<file path="config.mk">
export PLATFORM = ihp-sg13g2
export DESIGN_NAME = out_fm_fifo_to_ram_flat
export DESIGN_NICKNAME = d
export VERILOG_FILES = /design/src/rtl/out_fm_fifo_to_ram_pkg.sv /design/src/rtl/out_fm_fifo_to_ram_if.sv /design/src/rtl/out_fm_fifo_to_ram_nest3_counter.sv /design/src/rtl/out_fm_fifo_to_ram.sv /design/src/flat_wrapper.sv
export SDC_FILE = /design/constraint.sdc
export NUM_CORES = 1
export LEC_CHECK = 0
export ABC_CLOCK_PERIOD_IN_PS = 9100
export BUFFER_PORTS_ARGS = -buffer_cell sg13g2_buf_4
export CAP_MARGIN = 20
export CORE_MARGIN = 24
export CORE_UTILIZATION = 35
export CTS_CLUSTER_DIAMETER = 30
export CTS_CLUSTER_SIZE = 4
export DETAILED_ROUTE_END_ITERATION = 10
export GPL_TIMING_DRIVEN = 1
export PLACE_DENSITY_LB_ADDON = 0.2
export SYNTH_ARGS = -nofsm -noshare
export SYNTH_HDL_FRONTEND = slang
export SYNTH_SLANG_ARGS = --single-unit
export TNS_END_PERCENT = 20
</file>
<file path="constraint.sdc">
create_clock -name clk -period 9.1 [get_ports clk]
set_input_delay 1.82 -clock clk [delete_from_list [all_inputs] [get_ports clk]]
set_output_delay 1.82 -clock clk [all_outputs]
set_load 0.01 [all_outputs]
</file>
<file path="src/rtl/out_fm_fifo_to_ram_pkg.sv">
// Shared tile geometry defaults and transfer FSM encoding for the out_fm / in_fm movers.
package out_fm_fifo_to_ram_pkg;

  localparam int DEF_M  = 32;
  localparam int DEF_R  = 64;
  localparam int DEF_C  = 32;
  localparam int DEF_TM = 8;
  localparam int DEF_TR = 16;
  localparam int DEF_TC = 8;

  localparam int DEF_TILE_WORDS = DEF_TM * DEF_TR * DEF_TC;

  typedef enum logic [1:0] {
    ST_IDLE  = 2'd0,
    ST_XFER  = 2'd1,
    ST_DRAIN = 2'd2,
    ST_DONE  = 2'd3
  } tile_state_t;

endpackage

</file>
<file path="src/rtl/out_fm_fifo_to_ram_if.sv">
// FIFO read side and RAM write side of the out_fm drain path.
interface out_fm_fifo_to_ram_if #(
  parameter int AW = 32,
  parameter int DW = 32
) ();

  logic          fifo_pop;
  logic          fifo_empty;
  logic [DW-1:0] data_from_fifo;
  logic          ram_we;
  logic [AW-1:0] ram_addr;
  logic [DW-1:0] data_to_ram;

  modport master (
    output fifo_pop,
    input  fifo_empty,
    input  data_from_fifo,
    output ram_we,
    output ram_addr,
    output data_to_ram
  );

  modport slave (
    input  fifo_pop,
    output fifo_empty,
    output data_from_fifo,
    input  ram_we,
    input  ram_addr,
    input  data_to_ram
  );

endinterface

</file>
<file path="src/rtl/out_fm_fifo_to_ram_nest3_counter.sv">
// Three nested wrap counters (c0 fastest); 'last' flags the final index of the nest.
module nest3_counter #(
  parameter int CW = 32,
  parameter int N0 = 8,
  parameter int N1 = 16,
  parameter int N2 = 8
) (
  input  logic          clk,
  input  logic          rst,
  input  logic          ena,
  input  logic          clean,
  output logic [CW-1:0] c0,
  output logic [CW-1:0] c1,
  output logic [CW-1:0] c2,
  output logic          last
);

  logic wrap0_s, wrap1_s, wrap2_s;

  assign wrap0_s = (c0 == CW'(N0 - 1));
  assign wrap1_s = (c1 == CW'(N1 - 1));
  assign wrap2_s = (c2 == CW'(N2 - 1));
  assign last    = wrap0_s && wrap1_s && wrap2_s;

  always_ff @(posedge clk) begin
    if (rst || clean) begin
      c0 <= '0;
      c1 <= '0;
      c2 <= '0;
    end else if (ena) begin
      if (wrap0_s) begin
        c0 <= '0;
        if (wrap1_s) begin
          c1 <= '0;
          if (wrap2_s) begin
            c2 <= '0;
          end else begin
            c2 <= c2 + CW'(1);
          end
        end else begin
          c1 <= c1 + CW'(1);
        end
      end else begin
        c0 <= c0 + CW'(1);
      end
    end
  end

endmodule

</file>
<file path="src/rtl/out_fm_fifo_to_ram.sv">
// Drains one Tm x Tr x Tc output tile from the out_fm FIFO into row-major out_fm RAM.
// Optional build macro OUT_FM_RELU_EN clamps negative words to zero in the write stage.
module out_fm_fifo_to_ram
  import out_fm_fifo_to_ram_pkg::*;
#(
  parameter int CW = 32,
  parameter int AW = 32,
  parameter int DW = 32,
  parameter int M  = DEF_M,
  parameter int R  = DEF_R,
  parameter int C  = DEF_C,
  parameter int Tm = DEF_TM,
  parameter int Tr = DEF_TR,
  parameter int Tc = DEF_TC
) (
  input  logic          clk,
  input  logic          rst,
  input  logic          start,
  output logic          done,
  input  logic          conv_tile_clean,
  input  logic [CW-1:0] tile_base_m,
  input  logic [CW-1:0] tile_base_row,
  input  logic [CW-1:0] tile_base_col,
  out_fm_fifo_to_ram_if.master bus
);

  tile_state_t   state_r, state_s;
  logic [CW-1:0] base_m_r, base_row_r, base_col_r;
  logic [CW-1:0] tc_s, tr_s, tm_s;
  logic [CW:0]   m_idx_s, r_idx_s, c_idx_s;
  logic [AW-1:0] addr_s, addr_r;
  logic [DW-1:0] data_s;
  logic          last_s, pop_s, legal_s, we_r;

  function automatic logic [DW-1:0] write_word(input logic [DW-1:0] w);
`ifdef OUT_FM_RELU_EN
    if (w[DW-1]) begin
      write_word = '0;
    end else begin
      write_word = w;
    end
`else
    write_word = w;
`endif
  endfunction

  nest3_counter #(.CW(CW), .N0(Tc), .N1(Tr), .N2(Tm)) u_cnt (
    .clk   (clk),
    .rst   (rst),
    .ena   (pop_s),
    .clean (conv_tile_clean),
    .c0    (tc_s),
    .c1    (tr_s),
    .c2    (tm_s),
    .last  (last_s)
  );

  always_ff @(posedge clk) begin
    if (rst) begin
      state_r <= ST_IDLE;
    end else begin
      state_r <= state_s;
    end
  end

  // Clean overrides every other transition, including a coincident start.
  always_comb begin
    state_s = state_r;
    if (conv_tile_clean) begin
      state_s = ST_IDLE;
    end else begin
      case (state_r)
        ST_IDLE: begin
          if (start) state_s = ST_XFER;
          else       state_s = ST_IDLE;
        end
        ST_XFER: begin
          if (pop_s && last_s) state_s = ST_DRAIN;
          else                 state_s = ST_XFER;
        end
        ST_DRAIN: state_s = ST_DONE;
        ST_DONE:  state_s = ST_DONE;
        default:  state_s = ST_IDLE;
      endcase
    end
  end

  // Reset gates the pop combinationally so an aborted transfer leaves the FIFO untouched.
  always_comb begin
    pop_s = 1'b0;
    done  = 1'b0;
    if ((state_r == ST_XFER) && !bus.fifo_empty && !rst) begin
      pop_s = 1'b1;
    end else begin
      pop_s = 1'b0;
    end
    if (state_r == ST_DONE) begin
      done = 1'b1;
    end else begin
      done = 1'b0;
    end
  end

  always_ff @(posedge clk) begin
    if (rst) begin
      base_m_r   <= '0;
      base_row_r <= '0;
      base_col_r <= '0;
    end else if ((state_r == ST_IDLE) && start && !conv_tile_clean) begin
      base_m_r   <= tile_base_m;
      base_row_r <= tile_base_row;
      base_col_r <= tile_base_col;
    end
  end

  assign m_idx_s = {1'b0, base_m_r}   + (CW+1)'(tm_s);
  assign r_idx_s = {1'b0, base_row_r} + (CW+1)'(tr_s);
  assign c_idx_s = {1'b0, base_col_r} + (CW+1)'(tc_s);

  assign legal_s = (m_idx_s < (CW+1)'(M)) && (r_idx_s < (CW+1)'(R)) && (c_idx_s < (CW+1)'(C));
  assign addr_s  = AW'(m_idx_s) * AW'(R * C) + AW'(r_idx_s) * AW'(C) + AW'(c_idx_s);

  // Write stage: address and enable follow the pop by one cycle, matching FIFO read latency.
  always_ff @(posedge clk) begin
    if (rst) begin
      we_r   <= 1'b0;
      addr_r <= '0;
    end else begin
      we_r <= pop_s && legal_s;
      if (pop_s) begin
        addr_r <= addr_s;
      end
    end
  end

  always_comb begin
    data_s = '0;
    if (we_r) begin
      data_s = write_word(bus.data_from_fifo);
    end else begin
      data_s = '0;
    end
  end

  assign bus.fifo_pop    = pop_s;
  assign bus.ram_we      = we_r;
  assign bus.ram_addr    = addr_r;
  assign bus.data_to_ram = data_s;

endmodule

</file>
<file path="src/flat_wrapper.sv">
// flat-port wrapper written by rule: the top's interface ports become plain ports
module out_fm_fifo_to_ram_flat import out_fm_fifo_to_ram_pkg::*;
#(
  parameter int CW = 32,
  parameter int AW = 32,
  parameter int DW = 32,
  parameter int M  = DEF_M,
  parameter int R  = DEF_R,
  parameter int C  = DEF_C,
  parameter int Tm = DEF_TM,
  parameter int Tr = DEF_TR,
  parameter int Tc = DEF_TC
)
  (clk, rst, start, done, conv_tile_clean, tile_base_m, tile_base_row, tile_base_col, bus_fifo_pop, bus_fifo_empty, bus_data_from_fifo, bus_ram_we, bus_ram_addr, bus_data_to_ram);
  out_fm_fifo_to_ram_if #(.AW(AW), .DW(DW)) bus_i ();
  input  logic clk;
  input  logic rst;
  input  logic start;
  output logic done;
  input  logic conv_tile_clean;
  input  logic [CW-1:0] tile_base_m;
  input  logic [CW-1:0] tile_base_row;
  input  logic [CW-1:0] tile_base_col;
  output wire logic [$bits(bus_i.fifo_pop)-1:0] bus_fifo_pop;
  input wire logic [$bits(bus_i.fifo_empty)-1:0] bus_fifo_empty;
  input wire logic [$bits(bus_i.data_from_fifo)-1:0] bus_data_from_fifo;
  output wire logic [$bits(bus_i.ram_we)-1:0] bus_ram_we;
  output wire logic [$bits(bus_i.ram_addr)-1:0] bus_ram_addr;
  output wire logic [$bits(bus_i.data_to_ram)-1:0] bus_data_to_ram;
  assign bus_fifo_pop = bus_i.fifo_pop;
  assign bus_i.fifo_empty = bus_fifo_empty;
  assign bus_i.data_from_fifo = bus_data_from_fifo;
  assign bus_ram_we = bus_i.ram_we;
  assign bus_ram_addr = bus_i.ram_addr;
  assign bus_data_to_ram = bus_i.data_to_ram;
  out_fm_fifo_to_ram #(.CW(CW), .AW(AW), .DW(DW), .M(M), .R(R), .C(C), .Tm(Tm), .Tr(Tr), .Tc(Tc)) u_core (.clk(clk), .rst(rst), .start(start), .done(done), .conv_tile_clean(conv_tile_clean), .tile_base_m(tile_base_m), .tile_base_row(tile_base_row), .tile_base_col(tile_base_col), .bus(bus_i));
endmodule
</file>
==> results of run 1 <==
-- worst max-delay path by stage --
stage	depth (start not counted)	end	slack (ns)
after floorplan	35	u_core.u_cnt.c2[31]	3.39
after global placement	25	u_core.u_cnt.c2[31]	3.08
after detailed placement	25	u_core.u_cnt.c2[31]	3.00
after CTS	25	u_core.u_cnt.c2[31]	3.38
after global routing	25	u_core.u_cnt.c2[31]	3.01
final	25	u_core.u_cnt.c2[31]	3.35
-- cell usage in the layout, fill, tap and decap left out, types with 27 or more instances in the layout --
master / count
nand2b_1: 27
and2_1: 92
a221oi_1: 34
o21ai_1: 168
buf_16: 113
inv_1: 95
nor2_1: 253
or2_1: 52
a21o_1: 43
tiehi: 227
a22oi_1: 33
nand4_1: 37
xor2_1: 119
a21oi_1: 168
xnor2_1: 225
nor3_1: 54
buf_1: 102
inv_2: 27
buf_4: 199
nand3b_1: 38
dfrbpq_1: 227
nand2_1: 361
nor4_1: 41
nand3_1: 58
-- flip-flops by register name, indices dropped and copies added (netlist names) --
signal / cells
u_core.base_col_r: 32
u_core.u_cnt.c0: 32
u_core.base_row_r: 32
u_core.bus.ram_we: 1
u_core.bus.ram_addr: 32
u_core.u_cnt.c2: 32
u_core.state_r: 2
u_core.base_m_r: 32
u_core.u_cnt.c1: 32
-- worst max-delay path: stages --
cell and delay, ns:
buf_4 0.08, or4_1 0.26, inv_2 0.11, nand4_1 0.31
nor3_2 0.26, and4_1 0.26, and2_1 0.18, and3_1 0.19
and3_1 0.16, and2_1 0.13, and3_1 0.15, and2_1 0.13
nand3_1 0.14, nor2_2 0.12, and4_1 0.20, and2_1 0.11
and2_1 0.12, and2_1 0.14, and4_1 0.24, and4_1 0.24
and4_1 0.20, and2_1 0.13, nand3_1 0.11, xor2_1 0.12
nor2_1 0.06
-- per-stage QoR --
step	power [mW]	setup slack [ns]	cells
2_1_floorplan	1.531	3.386	2738
3_3_place_gp	1.601	3.079	2728
3_5_place_dp	1.606	2.998	2728
4_1_cts	4.016	3.378	2894
5_1_grt	4.102	3.010	2894
6_report	3.998	3.353	2894
-- power groups by stage --
stage	combinational (mW)	sequential [mW]	clock, mW
detailed placement	0.195	1.41	0
CTS	0.197	1.40	2.42
global route	0.220	1.40	2.48
floorplan	0.137	1.39	0
finish	0.195	1.40	2.40
global placement	0.191	1.41	0
-- per-layer routing --
metal	vias to the layer above	GRT usage
Metal5	-	0
Metal4	2	0
Metal3	250	0.1409
Metal2	7300	0.1645
Metal1	8895	-
-- final cells by class --
class | count | area (sq um) | share of cell area
multi-input cells | 1903 | 19130 | 0.4623
flip-flops and latches | 227 | 11120 | 0.2687
clock buffers | 114 | 5149 | 0.1244
repair buffers | 301 | 3629 | 0.08767
tie cells | 227 | 1647 | 0.03980
inverters | 70 | 382.8 | 0.009249
clock inverters | 52 | 330.2 | 0.007978
-- cells by family (layout without fill, tap and decap cells) --
logic type             after synthesis  in the layout  share of synthesized area
buffers and inverters              381            537                    0.09032
multiplexers                         4              4                   0.002182
flip-flops                         227            227                     0.3343
AO/OA/AOI/OAI                      454            454                     0.1371
other                                1            227                  0.0002182
XOR/XNOR                           344            344                     0.1501
AND/OR/NAND/NOR                   1101           1101                     0.2857
==> out/results.tsv, run 1 <==
metric	value	unit
CP Data Required Time	9.31	ns
Slew @ Worst Pin	0.7867	ns
pins over their fanout limit	1	
post-cts gate resize count	0	
Area contributors post-synth	dfrbpq_1 33%, xnor2_1 9.8%, nand2_1 7.9%	
Final nets	2962	
routed len/inst	25.40	um
Congestion Overflow GR	0	
max-slew violation count	0	
crit share post-route	0.6316	
cell taking the most area after synthesis	dfrbpq_1	
Final min period	5.747	ns
routed vias	16450	
Min Hold Slack	0.2947	ns
Register-to-Register Path Depth	25	
hold path cells	2	
f_max	0.1740	GHz
Final setup viols	0	
Die X	356.3	um
unrepaired setup endpoints after global routing	false	
detailed-router iteration count before antenna repair	5	
Die Ht	356.3	um
Critical R2R Launch	u_core.base_col_r[5]	
Clock Skew	0.01451	ns
Crit Path Category	in -> reg	
DR WL Metal4	1151	um
# Taps	0	
ANT cells	0	
IR drop worst, VDD	0.001718	V
Clock Sinks	227	
P_int	3.288	mW
htree depth	4	
Worst Setup SP	rst	
highest routed layer	Metal5	
DP Area	35910	sq um
Worst setup SP type	primary input	
post-route cell area	41390	sq um
DP Wirelength	60370	um
worst relative slew slack	0.6863	
Initial DRC Count	714	
initial antenna violation count	0	
Switching Fraction	0.1768	
clk buf depth	3	
count of different cell masters after synthesis	37	
Syn. warnings	1	
Net Sw Power	0.7068	mW
Final Hold Viols	0	
clock share of power	0.601	
Flop pwr share	0.350	
Max Cap Viol	0	
Fillers	5730	
Core Util, Final	0.4442	
Cell Pwr Density	96.59	nW/um^2
share of the synthesized area in the top cell type	0.3343	
worst hold path type	reg -> reg	
Worst R2R Setup Slack	3.85	ns
Metal2 wire length	34570	um
HP Start	u_core.bus.ram_addr[5]	
Worst Path Arrival	5.96	ns
most used flip-flop cell after synthesis	dfrbpq_1	
Post-synth top cells	361 x nand2_1, 253 x nor2_1, 243 x buf_1	
Setup crit end kind	register	
status	finished, violations left	
DIE AREA	127000	sq um
P_leak	3495	nW
failing checks	max-fanout violations	
Synth Register Bits	227	
Core Footprint	93190	sq um
# rows	80	
first-pass GRT wire length	113700	um
Skew-Pair Late Insertion Delay	0.34	ns
total CTS buffers	99	
sequential share of the synthesized area	0.3343	
clock-pin slew of the registers on the worst-case setup and hold paths	0.02	ns
Via-to-Cell Ratio	5.683	
Detailed Route WL	73520	um
hold buffer count at CTS	0	
vias in the first global route	17050	
Mean Syn Cell Area	13.24	sq um
pin count of the biggest net entering global routing	17	
cell area after synthesis	33270	sq um
Residual DRC	0	
clock root buffer	buf_16	
remaining antenna violation count	0	
most common cell in the netlist	nand2_1	
final setup TNS	0	ns
Global Route Usage Sum	0.07596	
Initial Util	0.3570	
IO buf count	199	
Ports	200	
CP max FO	8	
share of cells above drive strength 1	0.1261	
routed wl Metal3	37760	um
CTS tree	done	
post-CTS setup buffers	0	
GP Congestion	0.5774	
Critical R2R Capture	u_core.bus.ram_addr[30]	
Min-Delay Endpoint	u_core.bus.ram_addr[5]	
Syn Inst Count	2512	
P&R area growth vs syn	24.43	%
Logic pwr share	0.049	
Power figures use the tool's default switching activity.
==> run 2: changes to the inputs <==
--- a/config.mk
+++ b/config.mk
@@ -5,7 +5,8 @@
 export SDC_FILE = /design/constraint.sdc
 export NUM_CORES = 1
 export LEC_CHECK = 0
-export ABC_CLOCK_PERIOD_IN_PS = 9100
+export ABC_AREA = 1
+export ABC_CLOCK_PERIOD_IN_PS = 4900
 export BUFFER_PORTS_ARGS = -buffer_cell sg13g2_buf_4
 export CAP_MARGIN = 20
 export CORE_MARGIN = 24
==> constraint.sdc (replaced) <==
create_clock -name clk -period 4.9 [get_ports clk]
set_input_delay 0.98 -clock clk [delete_from_list [all_inputs] [get_ports clk]]
set_output_delay 0.98 -clock clk [all_outputs]
set_load 0.01 [all_outputs]
==> run 2 against run 1 <==
  * The run still ends with max-fanout violations unresolved
  * Clock power rose by 63%
  * Non-clock buffer count fell by 17
  * Largest cell class unchanged
  * Hold slack improved by 0.00070 ns
  * Highest routed layer is now Metal4
  * Via count rose by 1.2%
  * Clock skew rose by 0.017 ns
  * Critical endpoint unchanged
  * Utilization rose by 1.2 points
  * Critical path depth rose by 5
  * Total power rose by 75%
==> out/results.tsv, run 2 <==
metric	value	unit
status	finished, violations left	
failing checks	max-fanout violations	
Seq. cell area	11120	sq um
cell taking the most area after synthesis	dfrbpq_1	
Cell Pwr Density	177.9	nW/um^2
Post-synth top cells	497 x nand2_1, 435 x inv_1, 248 x nor2_1	
clock-pin slew of the registers on the worst-case setup and hold paths	0.02	ns
Clock Sinks	227	
highest routed layer	Metal4	
CP max-delay cell	nor4_2	
DR WL Metal4	1731	um
DP Wirelength	62630	um
vias in the first global route	16480	
Metal2 wire length	40660	um
clk buf depth	3	
htree depth	4	
P&R area growth vs syn	27.65	%
Syn Inst Count	2591	
detailed-router iteration count before antenna repair	5	
Slew @ Worst Pin	0.8371	ns
Syn. warnings	1	
Fillers	5443	
CP Data Required Time	5.10	ns
# rows	77	
IO buf count	199	
cell area after synthesis	30850	sq um
P_leak	3154	nW
Crit Path Category	in -> reg	
Final min period	4.288	ns
Mean Syn Cell Area	11.91	sq um
Final nets	3194	
remaining antenna violation count	0	
sequential share of the synthesized area	0.3605	
Final Hold Viols	0	
Die X	344.9	um
hold buffer count at CTS	0	
pin count of the biggest net entering global routing	17	
area taken by multi-input logic gates	15910	sq um
Worst Path Arrival	4.49	ns
Worst R2R Setup Slack	1.00	ns
DIE AREA	118900	sq um
total CTS buffers	97	
GP Congestion	0.4932	
Min-Delay Endpoint	u_core.bus.ram_addr[1]	
worst hold path type	reg -> reg	
Final setup viols	0	
Ports	200	
Residual DRC	0	
Setup crit end kind	register	
Core Footprint	86340	sq um
final setup TNS	0	ns
IR drop worst, VDD	0.005783	V
f_max	0.2332	GHz
Area contributors post-synth	dfrbpq_1 36%, nand2_1 12%, inv_1 7.7%	
crit share post-route	0.8750	
Global Route Usage Sum	0.08089	
# Taps	0	
Initial DRC Count	796	
CP bufs+invs	4	
CP max FO	4	
most used flip-flop cell after synthesis	dfrbpq_1	
Initial Util	0.3573	
post-cts gate resize count	0	
share of the synthesized area in the top cell type	0.3605	
post-CTS setup buffers	0	
initial antenna violation count	0	
routed wl Metal3	31030	um
Critical Path Max Stage Delay	0.30	ns
most common cell in the netlist	nand2_1	
ANT cells	0	
final cell count without fillers	3111	
pins over their fanout limit	1	
critical path's top delay family	simple AND/OR/NAND/NOR gates	
Detailed Route WL	73420	um
commonest cells after routing, fill and taps aside	497 x nand2_1, 463 x inv_1, 248 x nor2_1	
max-slew violation count	0	
CTS tree	done	
Register-to-Register Path Depth	42	
Critical R2R Launch	u_core.u_cnt.c0[0]	
share of cells above drive strength 1	0.1411	
Max Cap Viol	0	
hold path cells	2	
Synth Register Bits	227	
Worst setup SP type	primary input	
most common cell after layout, fill and taps aside	nand2_1	
Congestion Overflow GR	0	
clock root buffer	buf_16	
Via-to-Cell Ratio	5.349	
worst relative slew slack	0.6662	
first-pass GRT wire length	110900	um
unrepaired setup endpoints after global routing	false	
Clock Skew	0.03159	ns
Die Ht	344.9	um
Skew-Pair Late Insertion Delay	0.34	ns
Most common cell on crit path	nand2_1	
count of different cell masters after synthesis	36	
Critical R2R Capture	u_core.bus.ram_addr[31]	
cell count after placement	2962	
HP Start	u_core.bus.ram_addr[1]	
routed vias	16640	
routed len/inst	23.60	um
## run 2: cell types whose count changed after synthesis, sizes merged, moves of 33 or more
cell   delta
a21oi    +33
and2     -72
buf     -172
inv     +373
nand2   +210
nand3    +91
nor3     +46
or2      -50
xnor2   -153
xor2     -82
## run 2: worst min-delay path: cells and delay by family (launching register included)
kind / cells / cell delay [ns]
AND/OR/NAND/NOR: 2 / 0.08
flip-flops: 1 / 0.17
## run 2: worst max-delay path by stage
stage,depth (start not counted),startpoint,to
6_report,30,rst,u_core.u_cnt.c2[31]
5_1_grt,30,rst,u_core.u_cnt.c2[31]
4_1_cts,30,rst,u_core.u_cnt.c2[31]
3_5_place_dp,30,rst,u_core.u_cnt.c2[31]
3_3_place_gp,30,rst,u_core.u_cnt.c2[31]
2_1_floorplan,35,rst,u_core.u_cnt.c2[30]
## run 2: metrics by stage
step / instance area [sq um] / worst slack, ns / power [mW] / hold slack [ns] / utilization
CTS: 39380 / 0.6643 / 7.040 / 0.3016 / 0.4561
global placement: 34620 / 0.4149 / 3.114 / 0.2931 / 0.4010
floorplan: 32490 / 1.045 / 2.936 / 0.2759 / -
detailed placement: 34620 / 0.3030 / 3.121 / 0.2969 / 0.4010
finish: 39380 / 0.6125 / 7.007 / 0.2954 / 0.4561
global route: 39380 / 0.3246 / 7.214 / 0.3187 / 0.4561
## run 2: area by class of cell
cell class              instances  area share
multi-input cells            1781      0.4041
flip-flops and latches        227      0.2824
clock buffers                  99      0.1129
repair buffers                284     0.08901
inverters                     443     0.06188
tie cells                     227     0.04183
clock inverters                50    0.007924
## run 2: layer usage
metal / vias to the layer above / global-route usage
Metal5: - / 0
Metal1: 9078 / -
Metal4: 0 / 0.0005720
Metal2: 7330 / 0.2033
Metal3: 234 / 0.1272
## run 2: kinds of logic (layout without fill, tap and decap cells)
kind of cell              after synthesis  after routing  share of synthesized area
and+or+nand+nor                      1295           1295                     0.3515
buffers and inverters                 582            876                     0.1235
AOI/OAI and AO/OA                     377            377                     0.1130
DFF                                   227            227                     0.3605
xor gates and xnor gates              109            109                    0.05129
other                                   1            227                  0.0002353
## run 2: power breakdown
part	internal (mW)	total (mW)	switching [mW]
clock network	2.93	3.90	0.972
logic	0.189	0.480	0.291
registers	2.59	2.62	0.0311
total	5.71	7.01	1.29
==> run 3: changes to the inputs <==
--- a/config.mk
+++ b/config.mk
@@ -9,6 +9,8 @@
 export ABC_CLOCK_PERIOD_IN_PS = 4900
 export BUFFER_PORTS_ARGS = -buffer_cell sg13g2_buf_4
 export CAP_MARGIN = 20
+export CELL_PAD_IN_SITES_DETAIL_PLACEMENT = 0
+export CELL_PAD_IN_SITES_GLOBAL_PLACEMENT = 1
 export CORE_MARGIN = 24
 export CORE_UTILIZATION = 35
 export CTS_CLUSTER_DIAMETER = 30
==> run 3 against run 2 <==
  * The run still ends with max-fanout violations unresolved
  * Critical path depth unchanged
  * Register-to-register slack worse by 0.02 ns
  * Via count fell by 1.2%
  * Largest cell class unchanged
  * First-iteration DRC count increased by 0.25%
==> out/results.tsv, run 3 (synthesized netlist as in run 2, its figures left out) <==
metric	value	unit
status	finished, violations left	
failing checks	max-fanout violations	
clock root buffer	buf_16	
ANT cells	0	
Congestion Overflow GR	0	
Skew-Pair Late Insertion Delay	0.35	ns
Most common cell on crit path	nand2_1	
P&R area growth vs syn	30.07	%
Core Footprint	86340	sq um
hold buffer count at CTS	0	
Critical R2R Launch	u_core.u_cnt.c0[24]	
Global Route Usage Sum	0.08221	
Slew @ Worst Pin	0.8743	ns
final setup TNS	0	ns
routed wl Metal3	31930	um
Initial Util	0.3573	
DP Wirelength	62970	um
final cell count without fillers	3122	
Residual DRC	0	
Final Hold Viols	0	
clock-pin slew of the registers on the worst-case setup and hold paths	0.02	ns
DIE AREA	118900	sq um
Die Ht	344.9	um
first-pass GRT wire length	111900	um
remaining antenna violation count	0	
commonest cells after routing, fill and taps aside	497 x nand2_1, 455 x inv_1, 248 x nor2_1	
post-CTS setup buffers	0	
Initial DRC Count	798	
CP max FO	3	
DP Area	34660	sq um
Setup crit end kind	register	
pin count of the biggest net entering global routing	17	
Metal2 wire length	40760	um
share of cells above drive strength 1	0.1493	
Via-to-Cell Ratio	5.264	
clk buf depth	3	
unrepaired setup endpoints after global routing	false	
worst relative slew slack	0.6513	
Ports	200	
post-route cell area	40130	sq um
worst hold path type	reg -> reg	
Final setup viols	0	
IO buf count	199	
Clock Skew	0.02773	ns
total CTS buffers	99	
Crit Path Category	in -> reg	
detailed-router iteration count before antenna repair	4	
CP Data Required Time	5.10	ns
Worst Path Arrival	4.34	ns
Clock Sinks	227	
crit share post-route	0.8458	
Critical Path Max Stage Delay	0.19	ns
# rows	77	
IR drop worst, VDD	0.005115	V
Worst Setup SP	rst	
Worst setup SP type	primary input	
initial antenna violation count	0	
GP Congestion	0.5083	
f_max	0.2413	GHz
CP max-delay cell	nor4_2	
cell count after placement	2962	
HP Start	u_core.base_m_r[28]	
most common cell after layout, fill and taps aside	nand2_1	
Final min period	4.144	ns
# Taps	0	
CTS tree	done	
htree depth	4	
routed len/inst	23.75	um
vias in the first global route	16520	
pins over their fanout limit	1	
Detailed Route WL	74140	um
DR WL Metal4	1454	um
Final nets	3196	
max-slew violation count	0	
post-cts gate resize count	0	
Die X	344.9	um
Cell Pwr Density	188.6	nW/um^2
Max Cap Viol	0	
P_leak	3119	nW
routed vias	16430	
run 3: area by class of cell:
class / instances / area (sq um)
Fill cell: 5449 / 46210
Multi-Input combinational cell: 1781 / 15910
Sequential cell: 227 / 11120
Clock buffer: 115 / 5173
Timing Repair Buffer: 284 / 3547
Inverter: 443 / 2437
Tie cell: 227 / 1647
Clock inverter: 45 / 290.3
run 3: metrics by stage:
step	power, mW	worst slack [ns]	utilization	hold slack [ns]
CTS	7.607	0.7901	0.4648	0.2988
global route	7.786	0.3650	0.4648	0.3190
detailed placement	3.126	0.4261	0.4015	0.2922
global placement	3.120	0.4961	0.4015	0.2876
finish	7.567	0.7556	0.4648	0.2937
floorplan	2.936	1.045	-	0.2759
run 3: critical path, delay by kind of cell:
family          cells  cell delay (ns)
buf+inv             4             0.28
compound gates      2             0.16
simple gates       24             2.93
run 3: worst paths after layout:
kind                         endpoint  slack, ns  cells past startpoint
hold / removal    u_core.base_m_r[28]       0.29                      2
setup / recovery  u_core.u_cnt.c2[31]       0.76                     30
setup reg to reg  u_core.u_cnt.c2[31]       0.98                     27
hold reg to reg   u_core.base_m_r[28]       0.29                      2
run 3: power breakdown:
part / total [mW] / internal (mW) / switching (mW)
Combinational: 0.482 / 0.191 / 0.291
Clock: 4.46 / 3.39 / 1.07
Sequential: 2.62 / 2.59 / 0.0310
run 3: metal layers:
| metal | vias to the layer above | part of all wire | track usage |
|---|---|---|---|
| Metal1 | 9100 | - | - |
| Metal2 | 7116 | 0.55 | 0.2048 |
| Metal3 | 216 | 0.43 | 0.1312 |
| Metal4 | 2 | 0.020 | 0 |
| Metal5 | - | 0.00011 | 0 |
